===== config.mk =====
export PLATFORM = asap7
export DESIGN_NAME = pkt_encapsulator
export DESIGN_NICKNAME = d
export VERILOG_FILES = /design/src/rtl/router_pkg.sv /design/src/rtl/pkt_encapsulator.sv
export SDC_FILE = /design/constraint.sdc
export NUM_CORES = 1
export LEC_CHECK = 0
export ABC_CLOCK_PERIOD_IN_PS = 230
export BUFFER_PORTS_ARGS = -buffer_cell BUFx4_ASAP7_75t_R
export CORE_MARGIN = 1
export CORE_UTILIZATION = 45
export CORNER = BC
export CTS_CLUSTER_DIAMETER = 25
export DETAILED_ROUTE_END_ITERATION = 10
export PLACE_DENSITY = 0.75
export SLEW_MARGIN = 20
export SYNTH_ARGS = -nofsm -noshare
export SYNTH_HDL_FRONTEND = slang
export SYNTH_SLANG_ARGS = --single-unit

===== constraint.sdc =====
# times in ps, capacitances in fF
create_clock -name clk -period 230 [get_ports clk]
set_clock_uncertainty 15 [all_clocks]
set_input_delay 46 -clock clk [delete_from_list [all_inputs] [get_ports clk]]
set_output_delay 46 -clock clk [all_outputs]
set_load 2 [all_outputs]

===== src/rtl/router_pkg.sv =====
// Constants and state encoding shared by the router controller, encapsulator
// and decapsulator: header widths, flit field offsets and the FSM encoding.
package router_pkg;

  localparam int NUMBER_PACKET_DEF          = 19;
  localparam int RECOGNIZE_ROUTER_WIDTH_DEF = 2;
  localparam int NUM_W = $clog2(NUMBER_PACKET_DEF);
  localparam int HDR_W = 2 + NUM_W + RECOGNIZE_ROUTER_WIDTH_DEF;

  // Flit layout: {payload, dst_addr, ttl, seq, src_router}
  localparam int HDR_LSB     = 0;
  localparam int SRC_LSB     = 0;
  localparam int SEQ_LSB     = RECOGNIZE_ROUTER_WIDTH_DEF;
  localparam int TTL_LSB     = SEQ_LSB + NUM_W;
  localparam int TTL_MSB     = TTL_LSB + 1;
  localparam int DST_LSB     = HDR_W;
  localparam int PAYLOAD_LSB = DST_LSB + 10;

  typedef enum logic [2:0] {
    ST_IDLE    = 3'd0,
    ST_LATCH   = 3'd1,
    ST_READ    = 3'd2,
    ST_CAPTURE = 3'd3,
    ST_WRITE   = 3'd4,
    ST_DONE    = 3'd5
  } encap_state_e;

endpackage


===== src/rtl/pkt_encapsulator.sv =====
// Router input-port-0 encapsulation stage: reads NUMBER_PACKET payload words
// from the source buffer and writes them as addressed Aurora flits to the FIFO.
module pkt_encapsulator
  import router_pkg::*;
#(
  parameter int AURORA_DATA_WIDTH      = 64,
  parameter int ADDR_WIDTH             = 10,
  parameter int NUMBER_PACKET          = NUMBER_PACKET_DEF,
  parameter int RECOGNIZE_ROUTER_WIDTH = RECOGNIZE_ROUTER_WIDTH_DEF
) (
  input  logic                          clk,
  input  logic                          rst_n,
  input  logic                          start_encap_pkt,
  input  logic [ADDR_WIDTH-1:0]         router_dst_addr_send,
  input  logic [HDR_W-1:0]              header_pkt_send,
  input  logic [ADDR_WIDTH-1:0]         src_base_addr,
  output logic                          src_rd_en,
  output logic [ADDR_WIDTH-1:0]         src_rd_addr,
  input  logic [AURORA_DATA_WIDTH-ADDR_WIDTH-HDR_W-1:0] src_rd_data,
  input  logic                          fifo_full,
  output logic                          fifo_wr_en,
  output logic [AURORA_DATA_WIDTH-1:0]  fifo_wr_data,
  output logic                          encap_busy,
  output logic                          encap_done
);

  localparam int PAYLOAD_W = AURORA_DATA_WIDTH - ADDR_WIDTH - HDR_W;
  localparam logic [NUM_W-1:0] LAST_N = NUM_W'(NUMBER_PACKET - 1);

  encap_state_e                   state_q;
  logic [ADDR_WIDTH-1:0]          dst_q;
  logic [ADDR_WIDTH-1:0]          base_q;
  logic [NUM_W-1:0]               n_q;
  logic [1:0]                     ttl_q;
  logic [RECOGNIZE_ROUTER_WIDTH-1:0] src_router_q;
  logic [PAYLOAD_W-1:0]           payload_q;
  logic                           src_rd_en_q;
  logic [ADDR_WIDTH-1:0]          src_rd_addr_q;
  logic                           encap_done_q;

  logic [NUM_W-1:0]               n_d;
  logic [ADDR_WIDTH-1:0]          rd_addr_d;
  logic                           unused_hdr;

  // The header's middle bits carry nothing this stage needs.
  assign unused_hdr = ^header_pkt_send[TTL_LSB-1:SEQ_LSB];

  always_comb begin
    n_d       = n_q + 1'b1;
    rd_addr_d = base_q + ADDR_WIDTH'(n_d);
  end

  always_ff @(posedge clk or negedge rst_n) begin
    if (!rst_n) begin
      state_q       <= ST_IDLE;
      dst_q         <= '0;
      base_q        <= '0;
      n_q           <= '0;
      ttl_q         <= '0;
      src_router_q  <= '0;
      payload_q     <= '0;
      src_rd_en_q   <= 1'b0;
      src_rd_addr_q <= '0;
      encap_done_q  <= 1'b0;
    end else begin
      src_rd_en_q  <= 1'b0;
      encap_done_q <= 1'b0;
      case (state_q)
        ST_IDLE: begin
          if (start_encap_pkt) begin
            dst_q   <= router_dst_addr_send;
            base_q  <= src_base_addr;
            n_q     <= '0;
            state_q <= ST_LATCH;
          end
        end
        // The controller presents the header one cycle after its start pulse.
        ST_LATCH: begin
          ttl_q         <= header_pkt_send[TTL_MSB:TTL_LSB];
          src_router_q  <= header_pkt_send[RECOGNIZE_ROUTER_WIDTH-1:0];
          src_rd_en_q   <= 1'b1;
          src_rd_addr_q <= base_q + ADDR_WIDTH'(n_q);
          state_q       <= ST_READ;
        end
        ST_READ: begin
          state_q <= ST_CAPTURE;
        end
        ST_CAPTURE: begin
          payload_q <= src_rd_data;
          state_q   <= ST_WRITE;
        end
        ST_WRITE: begin
          if (!fifo_full) begin
            if (n_q == LAST_N) begin
              encap_done_q <= 1'b1;
              state_q      <= ST_DONE;
            end else begin
              n_q           <= n_d;
              src_rd_en_q   <= 1'b1;
              src_rd_addr_q <= rd_addr_d;
              state_q       <= ST_READ;
            end
          end
        end
        ST_DONE: begin
          state_q <= ST_IDLE;
        end
        default: begin
          state_q <= ST_IDLE;
        end
      endcase
    end
  end

  // Write strobe follows fifo_full combinationally so a full that rises on
  // WRITE entry blocks that very cycle; the flit itself is all registers.
  assign fifo_wr_en   = (state_q == ST_WRITE) && !fifo_full;
  assign fifo_wr_data = {payload_q, dst_q, ttl_q, n_q, src_router_q};
  assign src_rd_en    = src_rd_en_q;
  assign src_rd_addr  = src_rd_addr_q;
  assign encap_busy   = (state_q != ST_IDLE);
  assign encap_done   = encap_done_q;

`ifndef SYNTHESIS
  a_no_write_when_full : assert property (@(posedge clk) disable iff (!rst_n)
    !(fifo_wr_en && fifo_full));
  a_flit_held_on_stall : assert property (@(posedge clk) disable iff (!rst_n)
    (state_q == ST_WRITE && fifo_full) |=> $stable(fifo_wr_data));
`endif

endmodule


==> flow_summary.yaml, run 1 <==
critical_path:
  r2r_cells: 10
  crit_start: "n_q[0]$_DFFE_PN0P_"
  crit_slowest_cell: "DFFASRHQNx1"
  r2r_start: "n_q[0]$_DFFE_PN0P_"
  cp.arrival_ps: 281
  path_class: "flop to flop"
  crit_top_cell: "BUFx6f"
  crit_cells: 10
  crit_family: "compound AO/OA/AOI/OAI gates"
  startpoint_type: "flop"
  slowest_delay_ps: 45
  setup.worst_path.end_class: "flop"
  crit_required_ps: 251
  r2r_slack_ps: -30
  r2r-end: "src_rd_addr[5]$_DFFE_PN0P_"
  critPathBufInv: 2
  worstPathCellList: "BUFx6f -> NOR2x2 -> AND4x2 -> XNOR2x2 -> AO32x1 -> AO21x1 -> AO21x2 -> BUFx6f -> AOI21x1 -> AO22x2"
  crit_fanout: 7
  endpoint: "src_rd_addr[5]$_DFFE_PN0P_"
layout:
  final_cell_mix: "BUFx4, INVx1, DFFASRHQNx1, TIEHIx1, AO21x1"
  final_common_cell: "BUFx4"
  multi_input_area_um2: 24.5
  areaGrowthSynthToFinish_pct: 45.7
  final_layout_size_suffix_gt1_frac: 0.445
  post-route-util: 0.679
  nFillCells: 682
  ff_latch_area_um2: 33.7
  nets: 840
  n_antenna_cell: 0
global_routing:
  grt_pass1_vias: 4867
  grt_max_degree: 46
  grt_usage: 0.0926
  grt_first_pass_wirelength_mm: 2.33
  grt-ovfl-total: 0
floorplan:
  num_io_pins: 156
  start_util: 0.466
  fp.dieW_um: 13.9
  rows: 43
  die_h_um: 13.9
  die_area_um2: 195
  core_area_um2: 138
job:
  max-cap-violations: 0
cts:
  cts_buffer_depth: 2
  cts_sinks: 89
  cts_tree: "built"
  clkSlewWorstSetupHoldPaths_ps: 22
  root_buffer: "BUFx4"
  numCtsBuffers: 9
  clock_latency_ps: 50
  cts.htree.levels: 3
detailed_routing:
  drt_iter0_drc: 95
  drc: 0
  vias_per_cell: 5.94
  num_vias: 5059
  dr.pass1.iters: 4
  wl_mm: 1.44
  wl_per_cell_um: 1.69
  route.antenna.remaining_nets: 0
sta:
  worst_pin_slew_ps: 86.5
  maxSlewViolCount: 0
  hold_viol_final: 0
  tns_ps: -247
  fmax_mhz: 3840
  setup_viol: 10
  rsz0062_at_grt: "yes"
  holdWs_ps: 6.63
  max_slew_margin: 0.730
  fin_crit_sh: 1.13
  worst_slack_ps: -30.4
  period_needed_ps: 260
outcome:
  violations: "setup timing"
  status: "finished with violations"
power_and_ir_drop:
  p_int_uw: 2100
  power_density_mw_per_mm2: 34900
  p_comb_frac: 0.561
  power.switching_uw: 1170
  p_seq_frac: 0.331
  total_power_uw: 3270
  p_clk_frac: 0.108
  max-vdd-ir-drop_mv: 11.8
  leakage_uw: 0.0499
  swShare: 0.357
synthesis:
  ys_types: 35
  synthCells: 455
  syn_area_per_cell_um2: 0.141
  yosysTopAreaCell: "DFFASRHQNx1"
  ys.flop_type: "DFFASRHQNx1"
  synth-seq-cells: 89
  ys_warn_count: 1
  synth_top_cell_area_share: 0.525
  async_reset_ff_frac: 1.00
  ys_seq_area_frac: 0.525
  netlist_area_um2: 64.2
  synthTopCellsByArea: "DFFASRHQNx1, AO21x1, AND2x2"
min_path:
  min_path_type: "primary input to flop"
placement:
  dp_hpwl_mm: 1.08
  place.gp.congestion: 0.558
  io_buffers: 150
timing repair:
item / in CTS / in global routing
gates resized for setup: 10 / 11
endpoints found under the setup margin: 17 / 18
endpoints found under the hold margin: 54 / 4
gates cloned: 0 / 1
setup buffers: 7 / 3
pin swaps: 11 / 10
hold buffers: 25 / 1
logic make-up after synthesis:
group,after synthesis,share of synthesized area
other,1,0.000681
DFF,89,0.525
and+or+nand+nor,124,0.174
AOI/OAI and AO/OA,108,0.166
buffers and inverters,118,0.0969
adders and majority gates,3,0.00726
xor gates and xnor gates,12,0.0304
area by class of cell:
type                            count  area share
Clock inverter                      6     0.00841
Sequential cell                    89       0.360
Timing Repair Buffer              230       0.243
Tie cell                           89      0.0416
Inverter                           95      0.0464
Multi-Input combinational cell    247       0.262
Clock buffer                       10      0.0117
Tap cell                           86      0.0268
worst register-to-register path, stage delays in order (launching register included):
cell,delay (ps)
DFFASRHQNx1,45
BUFx6f,18
NOR2x2,8
AND4x2,27
XNOR2x2,28
AO32x1,28
AO21x1,17
AO21x2,20
BUFx6f,15
AOI21x1,8
AO22x2,16
worst min path at each step:
stage                          startpoint                         end  slack [ps]  depth (start not counted)
3_5_place_dp    payload_q[34]$_DFFE_PN0P_   payload_q[34]$_DFFE_PN0P_          33                          2
2_1_floorplan                       rst_n       base_q[0]$_DFFE_PN0P_          14                          0
4_1_cts                             rst_n   payload_q[39]$_DFFE_PN0P_         0.8                          2
6_report                        fifo_full        encap_done$_DFF_PN0_           7                          3
3_3_place_gp   src_rd_addr[9]$_DFFE_PN0P_  src_rd_addr[9]$_DFFE_PN0P_          32                          1
5_1_grt                         fifo_full        encap_done$_DFF_PN0_           5                          3
sequential cells by signal, summed over array words and instances (netlist names):
name / count
payload_q: 45
base_q: 10
dst_q: 10
src_rd_addr: 10
n_q: 5
state_q: 3
src_router_q: 2
ttl_q: 2
encap_done: 1
src_rd_en: 1
metrics by stage:
stage               cells  area (um^2)  setup slack [ps]
detailed placement    800         88.2             -26.2
floorplan             543         68.2             -25.8
global placement      800         88.2             -24.2
global route          852         93.6             -35.1
CTS                   848         92.8             -28.0
finish                852         93.6             -30.4
layer usage:
metal  GRT usage  up-vias  wire [um]
M1             -     1936          -
M2         0.198     2669        496
M3         0.187      359        697
M4        0.0290       93        150
M5        0.0424        2         93
M6             0        0          0
M7             0        -          0
Yosys cell counts (2+ instances only):
master       count
AND3x1          10
OR4x1            6
INVx2            4
AO31x2           2
AND4x1           2
NAND2x1          8
OR3x1            6
XNOR2x2          9
BUFx6f           4
AOI21x1          4
INVx1           91
XNOR2x1          2
AOI221x1         2
NOR2x1          32
AO32x1           4
DFFASRHQNx1     89
OR2x2            3
MAJx2            2
AO22x2           3
OA21x2           9
AO21x1          81
AND2x2          52
BUFx2           18
power by group through the flow:
stage	logic [uW]	registers [uW]	clock network, uW
after floorplan	1160	1080	0
after global placement	1750	1100	0
after detailed placement	1770	1100	0
after CTS	1820	1080	359
after global routing	1910	1100	374
final	1830	1080	352
Note: power is estimated with default switching activity, not from simulation.
==> inputs of run 2 (changes only) <==
PLACE_DENSITY = 0.76   (was 0.75)
REMOVE_ABC_BUFFERS = 1   (was unset)
==> run 2 against run 1 <==
  * The flow still finishes with violations (setup timing)
  * Design area is 0.11% higher
  * Utilization rose by 0.074 points
  * First-iteration DRC count shrank 12%
  * Setup slack got worse by 0.89 ps
  * Combinational power hardly changed
  * Non-clock buffer count up 2
  * Fmax decreased by 0.34%
  * Critical path type unchanged
==> flow_summary.yaml, run 2 (synthesis results as in run 1) <==
outcome:
  status: "finished with violations"
  violations: "setup timing"
sta:
  rsz0062_at_grt: "yes"
  maxSlewViolCount: 0
  worst_pin_slew_ps: 131
  tns_ps: -245
  fmax_mhz: 3830
  max_slew_margin: 0.591
  period_needed_ps: 261
  worst_slack_ps: -31.3
  fin_crit_sh: 1.14
  setup_viol: 15
  hold_viol_final: 0
layout:
  post-route-util: 0.679
  nets: 842
  final_layout_size_suffix_gt1_frac: 0.446
  final_cell_mix: "BUFx4, DFFASRHQNx1, TIEHIx1"
  nFillCells: 744
  areaGrowthSynthToFinish_pct: 45.9
  n_antenna_cell: 0
  final_area_um2: 93.7
  top_register: "payload_q"
  final_common_cell: "BUFx4"
  largest_register_ffs: 45
cts:
  cts_tree: "built"
  clock_latency_ps: 47
  cts.htree.levels: 3
  cts_sinks: 89
  cts_buffer_depth: 2
  numCtsBuffers: 9
  root_buffer: "BUFx4"
  clkSlewWorstSetupHoldPaths_ps: 19
global_routing:
  grt_max_degree: 46
  grt_usage: 0.0960
  grt_first_pass_wirelength_mm: 2.40
  grt-ovfl-total: 0
  grt_pass1_vias: 5031
critical_path:
  r2r_cells: 9
  crit_top_cell: "AO21x1"
  r2r_slack_ps: -31
  crit_fanout: 10
  crit_family: "compound AO/OA/AOI/OAI gates"
  crit_slowest_cell: "DFFASRHQNx1"
  setup.worst_path.end_class: "flop"
  slowest_delay_ps: 59
  crit_required_ps: 249
  startpoint_type: "flop"
  r2r_start: "n_q[0]$_DFFE_PN0P_"
  cp.arrival_ps: 280
  worstPathCellList: "NOR2x2 -> AND4x2 -> XNOR2x2 -> AO32x1 -> AO21x1 -> AO21x1 -> BUFx6f -> AND4x1 -> AOI221x1"
  r2r-end: "src_rd_addr[6]$_DFFE_PN0P_"
  critPathBufInv: 1
  path_class: "flop to flop"
detailed_routing:
  num_vias: 5087
  route.antenna.remaining_nets: 0
  wl_mm: 1.48
  drt_iter0_drc: 84
  vias_per_cell: 5.96
  dr.pass1.iters: 4
  wl_per_cell_um: 1.74
  drc: 0
floorplan:
  die_h_um: 13.9
  start_util: 0.466
  core_area_um2: 138
  fp.dieW_um: 13.9
  die_area_um2: 195
  rows: 43
  num_io_pins: 156
power_and_ir_drop:
  total_power_uw: 3310
  leakage_uw: 0.0504
  max-vdd-ir-drop_mv: 12.8
  power_density_mw_per_mm2: 35400
placement:
  dp_hpwl_mm: 1.11
  placed_area_um2: 88.2
  place.gp.congestion: 0.594
  io_buffers: 150
job:
  max-cap-violations: 0
min_path:
  min_path_type: "primary input to async pin"
-- run 2: cell types whose count changed in the layout (fill, tap and decap cells not counted), moves of 2 or more --
cell / change
INVx2: +2
INVx4: -2
BUFx12: +2
BUFx3: +3
INVx5: -3
-- run 2: worst max-delay path by stage --
| stage | from | to | slack, ps | cells after the start |
|---|---|---|---|---|
| 5_1_grt | n_q[0]$_DFFE_PN0P_ | src_rd_addr[6]$_DFFE_PN0P_ | -38 | 9 |
| 2_1_floorplan | state_q[2]$_DFFE_PN0P_ | src_rd_addr[5]$_DFFE_PN0P_ | -66 | 8 |
| 4_1_cts | n_q[0]$_DFFE_PN0P_ | src_rd_addr[6]$_DFFE_PN0P_ | -30 | 9 |
| 3_5_place_dp | n_q[0]$_DFFE_PN0P_ | src_rd_addr[4]$_DFFE_PN0P_ | -28 | 9 |
| 6_report | n_q[0]$_DFFE_PN0P_ | src_rd_addr[6]$_DFFE_PN0P_ | -31 | 9 |
| 3_3_place_gp | n_q[0]$_DFFE_PN0P_ | src_rd_addr[4]$_DFFE_PN0P_ | -24 | 9 |
-- run 2: area by class of cell --
| class | count | area, um^2 | area share |
|---|---|---|---|
| Tie cell | 89 | 3.89 | 0.0415 |
| Multi-Input combinational cell | 247 | 24.5 | 0.261 |
| Timing Repair Buffer | 232 | 23.0 | 0.245 |
| Clock buffer | 14 | 1.71 | 0.0182 |
| Inverter | 95 | 4.32 | 0.0460 |
| Tap cell | 86 | 2.51 | 0.0268 |
| Sequential cell | 89 | 33.7 | 0.360 |
| Clock inverter | 1 | 0.0875 | 0.000933 |
-- run 2: worst min-delay path, delay by kind of cell --
family	cells	cell delay (ps)
buffers and inverters	3	49
-- run 2: layer usage --
metal / up-vias / global-route usage / wire, um
M3: 309 / 0.205 / 771
M5: 0 / 0.0466 / 92
M1: 1939 / - / -
M2: 2725 / 0.189 / 490
M4: 114 / 0.0290 / 126
M7: - / 0 / 0
M6: 0 / 0 / 0
-- run 2: what timing repair did --
| action | in CTS | in global routing |
|---|---|---|
| gates cloned | 0 | 1 |
| setup buffers | 10 | 4 |
| pin swaps | 10 | 7 |
| hold buffers | 24 | 1 |
| endpoints found under the hold margin | 42 | 5 |
| gates resized for setup | 18 | 11 |
| setup endpoints to repair | 19 | 20 |
-- run 2: report_power, final --
group	internal, uW	switching (uW)	leakage, uW
combinational	1040	808	0.0389
clock	185	190	0.00145
sequential	941	147	0.0101
-- run 2: through the flow --
step,instances,worst slack [ps],hold WS [ps]
CTS,849,-29.7,3.32
floorplan,520,-65.8,14.1
global route,853,-38.3,5.07
finish,853,-31.3,5.62
global placement,801,-24.1,30.7
detailed placement,801,-28.0,30.5
==> inputs of run 3 (changes only) <==
ABC_AREA = 1   (was unset)
==> run 3 against run 2 <==
  * The flow still finishes with violations (setup timing)
  * Clock-buffer cell count shrank 3
  * Combinational power grew 14%
  * Setup slack better by 9.9 ps
  * Register-to-register slack better by 9.9 ps
  * Hold slack got worse by 1.3 ps
  * Area after synthesis rose by 2.7%
  * Routed wire length is 2.5% higher
  * Sequential power about the same
  * Critical path type unchanged
  * Largest power group unchanged
  * Highest routed layer unchanged
==> flow_summary.yaml, run 3 <==
detailed_routing:
  wl_per_cell_um: 1.75
  wl_mm: 1.52
  route.antenna.remaining_nets: 0
  dr.pass1.iters: 4
  num_vias: 5310
  wl_m2_um: 549
  vias_per_cell: 6.12
  wl_m3_um: 700
  m4_length_um: 208
  drt_iter0_drc: 119
  drc: 0
layout:
  largest_register_ffs: 45
  n_antenna_cell: 0
  final_common_cell: "BUFx4"
  nets: 853
  areaGrowthSynthToFinish_pct: 43.8
  post-route-util: 0.663
  final_cell_mix: "BUFx4, INVx1, DFFASRHQNx1, TIEHIx1, AO21x1"
  top_register: "payload_q"
  final_layout_size_suffix_gt1_frac: 0.362
global_routing:
  grt_first_pass_wirelength_mm: 2.41
  grt_pass1_vias: 4892
  grt_usage: 0.0959
  grt_max_degree: 48
  grt-ovfl-total: 0
critical_path:
  worstPathCellList: "BUFx3 -> NOR2x2 -> BUFx6f -> OAI21x1 -> OAI21x1 -> XOR2x2 -> NOR2x1 -> AOI21x1 -> NOR2x2 -> NOR2x1 -> AO21x2"
  slowest_delay_ps: 47
  r2r_cells: 11
  endpoint: "src_rd_addr[6]$_DFFE_PN0P_"
  r2r_start: "state_q[2]$_DFFE_PN0P_"
  crit_fanout: 5
  cp.arrival_ps: 272
  startpoint_type: "flop"
  r2r-end: "src_rd_addr[6]$_DFFE_PN0P_"
  crit_slowest_cell: "DFFASRHQNx1"
  r2r_slack_ps: -21
  crit_start: "state_q[2]$_DFFE_PN0P_"
  path_class: "flop to flop"
  setup.worst_path.end_class: "flop"
  crit_required_ps: 251
synthesis:
  ys_warn_count: 1
  ys_seq_area_frac: 0.511
  synth_top_cell_area_share: 0.511
  synthCells: 477
  synth-seq-cells: 89
  yosysTopAreaCell: "DFFASRHQNx1"
  netlist_area_um2: 66.0
  ys.flop_type: "DFFASRHQNx1"
  async_reset_ff_frac: 1.00
  synthTopCellsByArea: "DFFASRHQNx1, AO21x1, AND3x1"
  ys_types: 27
  yosys-top-cells-count: "INVx1, DFFASRHQNx1, AO21x1, AND3x1, NOR2x1"
  synth_most_common_cell: "INVx1"
  syn_area_per_cell_um2: 0.138
floorplan:
  die_h_um: 14.1
  rows: 44
  start_util: 0.461
  num_io_pins: 156
  die_area_um2: 199
  fp.dieW_um: 14.1
  core_area_um2: 143
cts:
  clkSlewWorstSetupHoldPaths_ps: 19
  cts_sinks: 89
  clock_latency_ps: 49
  cts_buffer_depth: 2
  root_buffer: "BUFx4"
  cts.htree.levels: 3
  cts_tree: "built"
  numCtsBuffers: 9
power_and_ir_drop:
  max-vdd-ir-drop_mv: 9.77
  leakage_uw: 0.0501
  power_density_mw_per_mm2: 37100
sta:
  fin_crit_sh: 1.09
  max_slew_margin: 0.698
  maxSlewViolCount: 0
  setup_viol: 10
  rsz0062_at_grt: "yes"
  hold_viol_final: 0
  worst_slack_ps: -21.4
  tns_ps: -150
  fmax_mhz: 3980
  worst_pin_slew_ps: 96.5
  period_needed_ps: 251
placement:
  place.gp.congestion: 0.578
  io_buffers: 150
  dp_hpwl_mm: 1.14
outcome:
  violations: "setup timing"
  status: "finished with violations"
job:
  max-cap-violations: 0
min_path:
  min_path_type: "primary input to flop"
## run 3: changes by cell type in the layout (fill, tap and decap cells not counted), moves of 10 or more
| cell | before | now |
|---|---|---|
| AND2x2 | 52 | 3 |
| NAND2x1 | 8 | 21 |
| AOI21x1 | 4 | 14 |
| AND3x1 | 10 | 64 |
| OAI21x1 | 1 | 17 |
| BUFx2 | 27 | 11 |
## run 3: power breakdown
group / switching (uW) / internal (uW)
Clock: 211 / 144
Combinational: 1050 / 1050
Sequential: 119 / 938
Total: 1380 / 2140
## run 3: logic make-up (layout without fill, tap and decap cells)
family / Yosys count / in the layout / synth area share
flip-flops: 89 / 89 / 0.511
buffers and inverters: 123 / 336 / 0.0950
AND/OR/NAND/NOR: 140 / 141 / 0.204
other: 1 / 89 / 0.000663
XOR/XNOR: 5 / 5 / 0.0124
adder cells (fa/ha/maj): 1 / 1 / 0.00309
AO/OA/AOI/OAI: 118 / 118 / 0.174
## run 3: worst min-delay path by stage
stage / startpoint / to / slack [ps] / cells after the start
after global routing: fifo_full / encap_done$_DFF_PN0_ / 2 / 3
final: fifo_full / encap_done$_DFF_PN0_ / 4 / 3
after detailed placement: payload_q[40]$_DFFE_PN0P_ / payload_q[40]$_DFFE_PN0P_ / 33 / 2
after floorplan: rst_n / base_q[0]$_DFFE_PN0P_ / 14 / 0
after CTS: rst_n / payload_q[1]$_DFFE_PN0P_ / 3 / 2
after global placement: payload_q[8]$_DFFE_PN0P_ / payload_q[8]$_DFFE_PN0P_ / 32 / 2
## run 3: cell type report
class	instances	area, um^2
Clock buffer	11	1.22
Clock inverter	5	0.671
Fill cell	752	48.2
Inverter	100	4.55
Multi-Input combinational cell	265	26.4
Sequential cell	89	33.7
Tap cell	88	2.57
Tie cell	89	3.89
Timing Repair Buffer	220	21.9
## run 3: metrics by stage
stage / worst slack (ps) / std cells / power [uW] / hold WS (ps) / area (um^2)
after detailed placement: -23.4 / 830 / 3090 / 32.6 / 90.5
after floorplan: -124 / 542 / 2340 / 14.1 / 68.0
final: -21.4 / 867 / 3520 / 4.34 / 94.9
after global routing: -28.9 / 867 / 3650 / 1.74 / 94.9
after CTS: -20.0 / 862 / 3490 / 2.58 / 94.0
after global placement: -20.2 / 830 / 3070 / 32.5 / 90.5
## run 3: critical path, delay by kind of cell (launching register included)
family	cells	cell delay [ps]
AO/OA/AOI/OAI	4	57
AND/OR/NAND/NOR	4	51
flip-flops	1	47
buffers and inverters	2	37
XOR/XNOR	1	29
## run 3: timing repair
action                     CTS  global route
cloned                       1             0
hold endpoints to repair    45             2
hold buffers                 9             1
resized for setup           13             9
setup buffers                6             4
pin swaps                    4             6
setup endpoints to repair   15            37
## run 3: routing by layer
metal | part of all wire | global-route usage | vias up
M3 | 0.46 | 0.183 | 402
M6 | 0 | 0 | 0
M7 | 0 | 0 | -
M1 | - | - | 2007
M5 | 0.039 | 0.0346 | 0
M2 | 0.36 | 0.218 | 2829
M4 | 0.14 | 0.0364 | 72
